===== config.mk =====
export PLATFORM = ihp-sg13g2
export DESIGN_NAME = mult_arbiter
export DESIGN_NICKNAME = d
export VERILOG_FILES = /design/src/rtl/spgd_pkg.sv /design/src/rtl/gen_mult.sv /design/src/rtl/mult_arbiter.sv
export SDC_FILE = /design/constraint.sdc
export NUM_CORES = 1
export LEC_CHECK = 0
export BUFFER_PORTS_ARGS = -buffer_cell sg13g2_buf_2
export CAP_MARGIN = 10
export CORE_ASPECT_RATIO = 0.7
export CORE_MARGIN = 25
export CORE_UTILIZATION = 45
export CTS_BUF_LIST = sg13g2_buf_4 sg13g2_buf_8
export CTS_CLUSTER_SIZE = 7
export DETAILED_ROUTE_END_ITERATION = 12
export PLACE_DENSITY = 0.69
export RECOVER_POWER = 100
export SLEW_MARGIN = 20
export SYNTH_ARGS = -nofsm -noshare
export SYNTH_HDL_FRONTEND = slang
export SYNTH_SLANG_ARGS = --single-unit
export TNS_END_PERCENT = 50

===== constraint.sdc =====
create_clock -name clk -period 8.2 [get_ports clk]
set_input_delay 0.82 -clock clk [delete_from_list [all_inputs] [get_ports clk]]
set_output_delay 0.82 -clock clk [all_outputs]
set_load 0.05 [all_outputs]

===== src/rtl/spgd_pkg.sv =====
// Shared SPGD datapath definitions: default operand width, requester bound
// and a round-robin pick helper reusable by any arbiter in the datapath.
package spgd_pkg;

  localparam int DATA_WIDTH_DEF = 16;
  localparam int NUM_REQ_MAX    = 16;

  // Index of the first set bit of valid scanning upward from ptr and wrapping
  // at n (ptr < n <= NUM_REQ_MAX). Returns -1 when no bit below n is set.
  function automatic int rr_pick(input logic [NUM_REQ_MAX-1:0] valid,
                                 input int ptr, input int n);
    int idx;
    int pick;
    pick = -1;
    for (int k = 0; k < NUM_REQ_MAX; k++) begin
      idx = ptr + k;
      if (idx >= n) idx = idx - n;
      if ((k < n) && (pick < 0) && valid[idx]) pick = idx;
    end
    return pick;
  endfunction

endpackage


===== src/rtl/gen_mult.sv =====
// Pure combinational two's-complement multiplier with an exact full-width product.
module gen_mult #(
  parameter int DATA_WIDTH = 16
) (
  input  logic signed [DATA_WIDTH-1:0]   a,
  input  logic signed [DATA_WIDTH-1:0]   b,
  output logic signed [2*DATA_WIDTH-1:0] p
);

  // Sign-extend both operands to the product width so the result is exact.
  assign p = (2*DATA_WIDTH)'(a) * (2*DATA_WIDTH)'(b);

endmodule


===== src/rtl/mult_arbiter.sv =====
// Round-robin arbiter in front of one shared signed multiplier.
// Handshake: an item moves across an interface on a rising edge where both
// its valid and ready are high; a producer holds its payload stable while
// valid is high and ready is low, and ready never depends on a registered
// copy of the same handshake. Requester side: req_valid/req_ready per index.
// Result side: rsp_valid/rsp_ready; the whole pipeline stalls when a result
// is presented and not taken.
module mult_arbiter
  import spgd_pkg::*;
#(
  parameter  int DATA_WIDTH  = DATA_WIDTH_DEF,
  parameter  int NUM_REQ     = 4,
  parameter  int PIPE_STAGES = 2,
  localparam int ID_W        = $clog2(NUM_REQ)
) (
  input  logic                          clk,
  input  logic                          rst_n,
  input  logic [NUM_REQ-1:0]            req_valid,
  output logic [NUM_REQ-1:0]            req_ready,
  input  logic [NUM_REQ*DATA_WIDTH-1:0] req_a,
  input  logic [NUM_REQ*DATA_WIDTH-1:0] req_b,
  output logic                          rsp_valid,
  input  logic                          rsp_ready,
  output logic [ID_W-1:0]               rsp_id,
  output logic [2*DATA_WIDTH-1:0]       rsp_p,
  output logic                          busy
);

  // Product stages after the operand stage (stage 2 .. PIPE_STAGES).
  localparam int NP = PIPE_STAGES - 1;

  logic                          advance;
  logic [NUM_REQ_MAX-1:0]        valid_ext;
  int                            pick;
  logic                          accept;
  logic [ID_W-1:0]               grant_id;
  logic [ID_W-1:0]               ptr_next;
  logic [ID_W-1:0]               rr_ptr;
  logic [DATA_WIDTH-1:0]         sel_a;
  logic [DATA_WIDTH-1:0]         sel_b;

  logic                          s1_valid;
  logic [ID_W-1:0]               s1_id;
  logic signed [DATA_WIDTH-1:0]  s1_a;
  logic signed [DATA_WIDTH-1:0]  s1_b;
  logic signed [2*DATA_WIDTH-1:0] mult_p;

  logic [NP-1:0]                 pv;
  logic [ID_W-1:0]               pid [NP];
  logic [2*DATA_WIDTH-1:0]       pp  [NP];

  assign advance = ~rsp_valid | rsp_ready;

  // Grant selection, operand mux and next pointer value.
  always_comb begin
    valid_ext = '0;
    valid_ext[NUM_REQ-1:0] = req_valid;
    pick      = rr_pick(valid_ext, int'(rr_ptr), NUM_REQ);
    accept    = advance && (pick >= 0);
    grant_id  = (pick >= 0) ? ID_W'(pick) : '0;
    req_ready = '0;
    if (accept) req_ready[grant_id] = 1'b1;
    ptr_next  = (int'(grant_id) == NUM_REQ - 1) ? '0 : grant_id + ID_W'(1);
    sel_a     = req_a[grant_id*DATA_WIDTH +: DATA_WIDTH];
    sel_b     = req_b[grant_id*DATA_WIDTH +: DATA_WIDTH];
  end

  // Round-robin pointer moves past the winner only when a request is taken.
  always_ff @(posedge clk or negedge rst_n) begin
    if (!rst_n) begin
      rr_ptr <= '0;
    end else if (accept) begin
      rr_ptr <= ptr_next;
    end
  end

  // Operand stage: capture the granted pair; valid is 0 on idle cycles.
  always_ff @(posedge clk or negedge rst_n) begin
    if (!rst_n) begin
      s1_valid <= 1'b0;
      s1_id    <= '0;
      s1_a     <= '0;
      s1_b     <= '0;
    end else if (advance) begin
      s1_valid <= accept;
      s1_id    <= grant_id;
      s1_a     <= sel_a;
      s1_b     <= sel_b;
    end
  end

  gen_mult #(
    .DATA_WIDTH(DATA_WIDTH)
  ) u_mult (
    .a(s1_a),
    .b(s1_b),
    .p(mult_p)
  );

  // Product stages: register the multiplier output, then delay as a unit.
  always_ff @(posedge clk or negedge rst_n) begin
    if (!rst_n) begin
      pv <= '0;
      for (int k = 0; k < NP; k++) begin
        pid[k] <= '0;
        pp[k]  <= '0;
      end
    end else if (advance) begin
      pv[0]  <= s1_valid;
      pid[0] <= s1_id;
      pp[0]  <= mult_p;
      for (int k = 1; k < NP; k++) begin
        pv[k]  <= pv[k-1];
        pid[k] <= pid[k-1];
        pp[k]  <= pp[k-1];
      end
    end
  end

  assign rsp_valid = pv[NP-1];
  assign rsp_id    = pid[NP-1];
  assign rsp_p     = pp[NP-1];
  assign busy      = s1_valid | (|pv);

endmodule


==> results of run 1 <==
[worst max-delay path by stage]
| stage | start | to | cells past startpoint |
|---|---|---|---|
| 2_1_floorplan | s1_b[4]$_DFFE_PN0P_ | rsp_p[31]$_DFFE_PN0P_ | 35 |
| 3_3_place_gp | s1_b[4]$_DFFE_PN0P_ | rsp_p[31]$_DFFE_PN0P_ | 31 |
| 3_5_place_dp | s1_b[4]$_DFFE_PN0P_ | rsp_p[31]$_DFFE_PN0P_ | 31 |
| 4_1_cts | s1_b[4]$_DFFE_PN0P_ | rsp_p[31]$_DFFE_PN0P_ | 31 |
| 5_1_grt | s1_b[4]$_DFFE_PN0P_ | rsp_p[31]$_DFFE_PN0P_ | 31 |
| 6_report | s1_b[4]$_DFFE_PN0P_ | rsp_p[31]$_DFFE_PN0P_ | 31 |
[sequential cells by signal, indices dropped and copies added (netlist names)]
name and flops:
rr_ptr 2, rsp_id 2, rsp_p 32, rsp_valid 1, s1_a 16, s1_b 16
s1_id 2, s1_valid 1
[cell type report]
| class | count | share of cell area |
|---|---|---|
| inverter | 88 | 0.0158 |
| sequential | 72 | 0.116 |
| multi-input combinational | 2249 | 0.761 |
| clock buffer | 17 | 0.0132 |
| timing repair buffer | 352 | 0.0922 |
| clock inverter | 8 | 0.00144 |
[worst register-to-register path: cells and delay by family, from the launching register on]
kind                   cells  stage delay [ns]
flip-flops                 1             0.21
buffers and inverters      1             0.18
XOR/XNOR                   8             1.47
AO/OA/AOI/OAI             16             2.98
AND/OR/NAND/NOR            6             0.76
[per-layer routing]
layer | wire [um] | part of all wire | vias to the layer above
Metal5 | 212 | 0.0030 | -
Metal4 | 2670 | 0.037 | 13
Metal3 | 38000 | 0.53 | 515
Metal2 | 30800 | 0.43 | 7824
Metal1 | - | - | 8970
[cell families (layout without fill, tap and decap cells)]
group	count (synthesis)	after routing	share of synthesized area
xor gates and xnor gates	539	539	0.269
and+or+nand+nor	1048	1048	0.289
muxes	26	26	0.0162
AOI/OAI and AO/OA	636	636	0.218
buffers and inverters	322	465	0.0876
DFF	72	72	0.121
[cell usage in the layout (no fill, tap or decap), types with 70 or more instances in the layout]
cell,n
xnor2_1,431
dfrbpq_1,72
buf_2,130
a22oi_1,75
and2_1,82
inv_1,96
nand2_1,448
o21ai_1,273
buf_1,222
a21oi_1,192
or2_1,70
xor2_1,108
nor2_1,233
[stage by stage]
step                hold slack [ns]   util  setup WS, ns  std cells
floorplan                     0.272      -          3.92       2643
global placement              0.272  0.475          2.86       2761
detailed placement            0.275  0.475          2.59       2761
CTS                           0.285  0.482          2.58       2786
global route                  0.301  0.480          1.66       2786
finish                        0.279  0.480          2.44       2786
==> impl_metrics.yaml, run 1 <==
cells_and_area:
  syn_to_final_growth_pct: 3.93
  fin_area_um2: 30300
  n_fill_cell: 3997
  post_route_cells_drive_above_1_share: 0.0553
  regArea_um2: 3530
  nNetsFinal: 2915
  multiInputGateArea_um2: 23000
  antenna_cells: 0
run:
  maxCapViolCount: 0
min_path:
  hold_depth: 2
  worstHoldStart: "rsp_p[19]$_DFFE_PN0P_"
  hold_path.class: "reg -> reg"
  holdPathEnd: "rsp_p[19]$_DFFE_PN0P_"
critical_path:
  slowest_delay_ns: 0.44
  critPathMaxFanout: 8
  path_class: "reg -> reg"
  critPathTopFamily: "compound AO/OA/AOI/OAI gates"
  slowest_stage: "a221oi_1"
  reg2reg_from: "s1_b[4]$_DFFE_PN0P_"
  critical_path.endpoint_type: "flop"
  rr_worst_depth: 31
  r2r_slack_ns: 2.44
  cp.required_ns: 8.33
  timing.rr.end: "rsp_p[31]$_DFFE_PN0P_"
  startpoint_type: "flop"
  path_buf_inv: 1
  cp.arrival_ns: 5.89
sta:
  tns_ns: 0
  finClkSkew_ns: 0.0138
  period_needed_ns: 5.76
  finalCritPeriodShare: 0.702
  hold_violations: 0
  rsz0062_at_grt: "false"
  fmax_ghz: 0.174
  maxSlewViolCount: 0
  slew-limit-headroom: 0.767
  drv_fanout: 1
  finalSetupViolations: 0
  worstMarginPinSlew_ns: 0.583
grt:
  grt_max_degree: 17
  use_metal2: 0.201
  grt_pass1_wl_um: 110000
  antenna_found_initial: 0
  grt_use_metal4: 0.00168
  grt_pass1_vias: 16900
  overflow: 0
  grtUsagemetal3: 0.189
  grt.busiest_layer: "Metal2"
  track_usage: 0.0979
route:
  wl_per_cell_um: 25.7
  drt-total-wl_um: 71700
  dr_total_vias: 17300
  drtIter0Drc: 1035
  postRouteAntennaNets: 0
  vias_per_cell: 6.22
  dr.pass1.iters: 5
  drc: 0
floorplan:
  die_height_um: 263
  tapCellCount: 0
  ioPinCount: 175
  core_area_um2: 63100
  die_area_um2: 93100
  die_w_um: 354
  rows: 55
  initial_core_util: 0.462
yosys:
  yosys.area.top_type_share: 0.215
  yosys-top-cells-count: "nand2_1, xnor2_1, o21ai_1"
  synth.distinct_cells: 34
  synth_seq_cells: 72
  yosys-top-cells-area: "xnor2_1, dfrbpq_1, nand2_1"
  syn_area_per_cell_um2: 11.0
  ys_seq_area_frac: 0.121
  yosys_warnings: 1
  synthesis.area_um2: 29100
  syn-instance-count: 2643
  ys.flop_type: "dfrbpq_1"
  post-synth-top-count-cell: "nand2_1"
  synth_largest_area_cell: "xnor2_1"
  mappedNetlistNets: 2778
clock_tree:
  clock-sinks: 72
  cts_tree: "built"
  cts_buffers: 17
  path_clk_slew_ns: 0.05
  htreeDepth: 4
  clockRootBuffer: "buf_8"
  clk_latency_ns: 0.25
  postCtsSetupBuffers: 0
  post_cts_resized: 0
  hold_buffers: 0
  clk_path_buf_depth: 2
outcome:
  violations: "max-fanout violations"
  outcome: "complete, but fails checks"
placed_design:
  port-buffer-count: 174
  hpwlAfterDp_um: 61000
  place_area_um2: 29900
  routabilityCongestion: 0.615
Power of run 1 is not shown: default switching activity piles up to over one toggle a cycle in this logic, so the estimate is an artifact.
==> run 2: changes to the inputs <==
- clock period: 8.2 -> 6 ns (I/O delays scaled with it)
==> run 2 against run 1 <==
- the flow still finishes with violations (max-fanout violations)
- cell count is essentially flat
- routed wire length barely moved
- setup slack worse by 1.9 ns
- global-route usage decreased by 0.058 points
- core utilization rose by 0.052 points
- clock-buffer cell count stayed put
- non-clock buffer count rose by 2
- register-to-register slack got worse by 1.9 ns
- sequential cell count did not move
- worst hold slack improved by 0.0023 ns
- via count increased by 0.40%
- sequential share of layout area hardly changed
==> impl_metrics.yaml, run 2 (synthesized netlist as in run 1, its figures left out) <==
route:
  drc: 0
  vias_per_cell: 6.24
  postRouteAntennaNets: 0
  drtIter0Drc: 1182
  drt-total-wl_um: 71800
  wl_per_cell_um: 25.7
  dr.pass1.iters: 5
  dr_total_vias: 17400
cells_and_area:
  antenna_cells: 0
  post_route_cells_drive_above_1_share: 0.0570
  nNetsFinal: 2917
  syn_to_final_growth_pct: 4.04
  n_fill_cell: 3949
  layout_common_cells: "nand2_1, xnor2_1, o21ai_1"
  largest_reg_flops: 32
  mostFrequentLayoutCell: "nand2_1"
sta:
  tns_ns: 0
  drv_fanout: 1
  finClkSkew_ns: 0.0121
  period_needed_ns: 5.42
  whs_ns: 0.281
  finalSetupViolations: 0
  finalCritPeriodShare: 0.903
  fmax_ghz: 0.185
  rsz0062_at_grt: "false"
  slew-limit-headroom: 0.795
  maxSlewViolCount: 0
  worstMarginPinSlew_ns: 0.515
  hold_violations: 0
clock_tree:
  clk_path_buf_depth: 2
  clockRootBuffer: "buf_8"
  hold_buffers: 0
  htreeDepth: 4
  post_cts_resized: 0
  clk_latency_ns: 0.25
  postCtsSetupBuffers: 0
  path_clk_slew_ns: 0.04
  clock-sinks: 72
  cts_buffers: 17
  cts_tree: "built"
critical_path:
  slowest_delay_ns: 0.36
  cp.arrival_ns: 5.54
  rr_worst_depth: 30
  timing.rr.end: "rsp_p[31]$_DFFE_PN0P_"
  reg2reg_from: "s1_a[2]$_DFFE_PN0P_"
  critPathMaxFanout: 8
  slowest_stage: "a221oi_1"
  path_class: "reg -> reg"
  r2r_slack_ns: 0.58
  startpoint_type: "flop"
  crit_top_cell: "xnor2_1"
  cp.required_ns: 6.13
  critical_path.endpoint_type: "flop"
grt:
  grt_max_degree: 17
  overflow: 0
  grt_pass1_wl_um: 109000
  track_usage: 0.0974
  grt_pass1_vias: 16900
  grt.busiest_layer: "Metal2"
  grt_use_metal4: 0.00164
  grtUsagemetal3: 0.190
  antenna_found_initial: 0
  use_metal2: 0.198
outcome:
  violations: "max-fanout violations"
  outcome: "complete, but fails checks"
floorplan:
  initial_core_util: 0.462
  die_w_um: 354
  ioPinCount: 175
  die_height_um: 263
  tapCellCount: 0
  rows: 55
  die_area_um2: 93100
  core_area_um2: 63100
run:
  maxCapViolCount: 0
placed_design:
  hpwlAfterDp_um: 60200
  routabilityCongestion: 0.614
  port-buffer-count: 174
min_path:
  hold_depth: 2
  hold_path.class: "reg -> reg"
  worstHoldStart: "rsp_p[18]$_DFFE_PN0P_"
  holdPathEnd: "rsp_p[18]$_DFFE_PN0P_"
run 2: cell types whose count changed in the layout (fill, tap and decap cells not counted), sizes merged:
cell  change
buf       +2
run 2: metal layers:
layer   wire length, um  share of wire
Metal4             2690          0.037
Metal2            30900           0.43
Metal3            38200           0.53
Metal5               24        0.00033
run 2: how the worst max path moves through the flow:
stage / from / end / slack, ns / depth (start not counted)
2_1_floorplan: s1_b[4]$_DFFE_PN0P_ / rsp_p[31]$_DFFE_PN0P_ / 1.72 / 35
3_3_place_gp: s1_b[4]$_DFFE_PN0P_ / rsp_p[31]$_DFFE_PN0P_ / 0.68 / 31
3_5_place_dp: s1_b[4]$_DFFE_PN0P_ / rsp_p[31]$_DFFE_PN0P_ / 0.45 / 31
4_1_cts: s1_b[4]$_DFFE_PN0P_ / rsp_p[31]$_DFFE_PN0P_ / 0.44 / 31
5_1_grt: s1_a[4]$_DFFE_PN0P_ / rsp_p[31]$_DFFE_PN0P_ / 0.02 / 32
6_report: s1_a[2]$_DFFE_PN0P_ / rsp_p[31]$_DFFE_PN0P_ / 0.58 / 30
run 2: per-stage QoR:
stage | setup slack (ns) | utilization | instances | cell area, um2
2_1_floorplan | 1.72 | - | 2643 | 29100
3_3_place_gp | 0.680 | 0.475 | 2761 | 29900
3_5_place_dp | 0.445 | 0.475 | 2761 | 29900
4_1_cts | 0.440 | 0.482 | 2786 | 30400
5_1_grt | 0.0165 | 0.481 | 2788 | 30300
6_report | 0.585 | 0.481 | 2788 | 30300
run 2: cell type report:
type | count | area [um2] | area share
inverter | 88 | 479 | 0.0158
clock buffer | 17 | 401 | 0.0132
multi-input combinational | 2249 | 23100 | 0.761
timing repair buffer | 354 | 2810 | 0.0926
sequential | 72 | 3530 | 0.116
clock inverter | 8 | 43.5 | 0.00144
run 2: critical path: cells and delay by family, from the launching register on:
family / cells / cell delay (ns)
AO/OA/AOI/OAI: 17 / 2.85
XOR/XNOR: 5 / 0.99
buffers and inverters: 1 / 0.18
flip-flops: 1 / 0.23
AND/OR/NAND/NOR: 7 / 1.04
Power of run 2 is left out for the same reason.
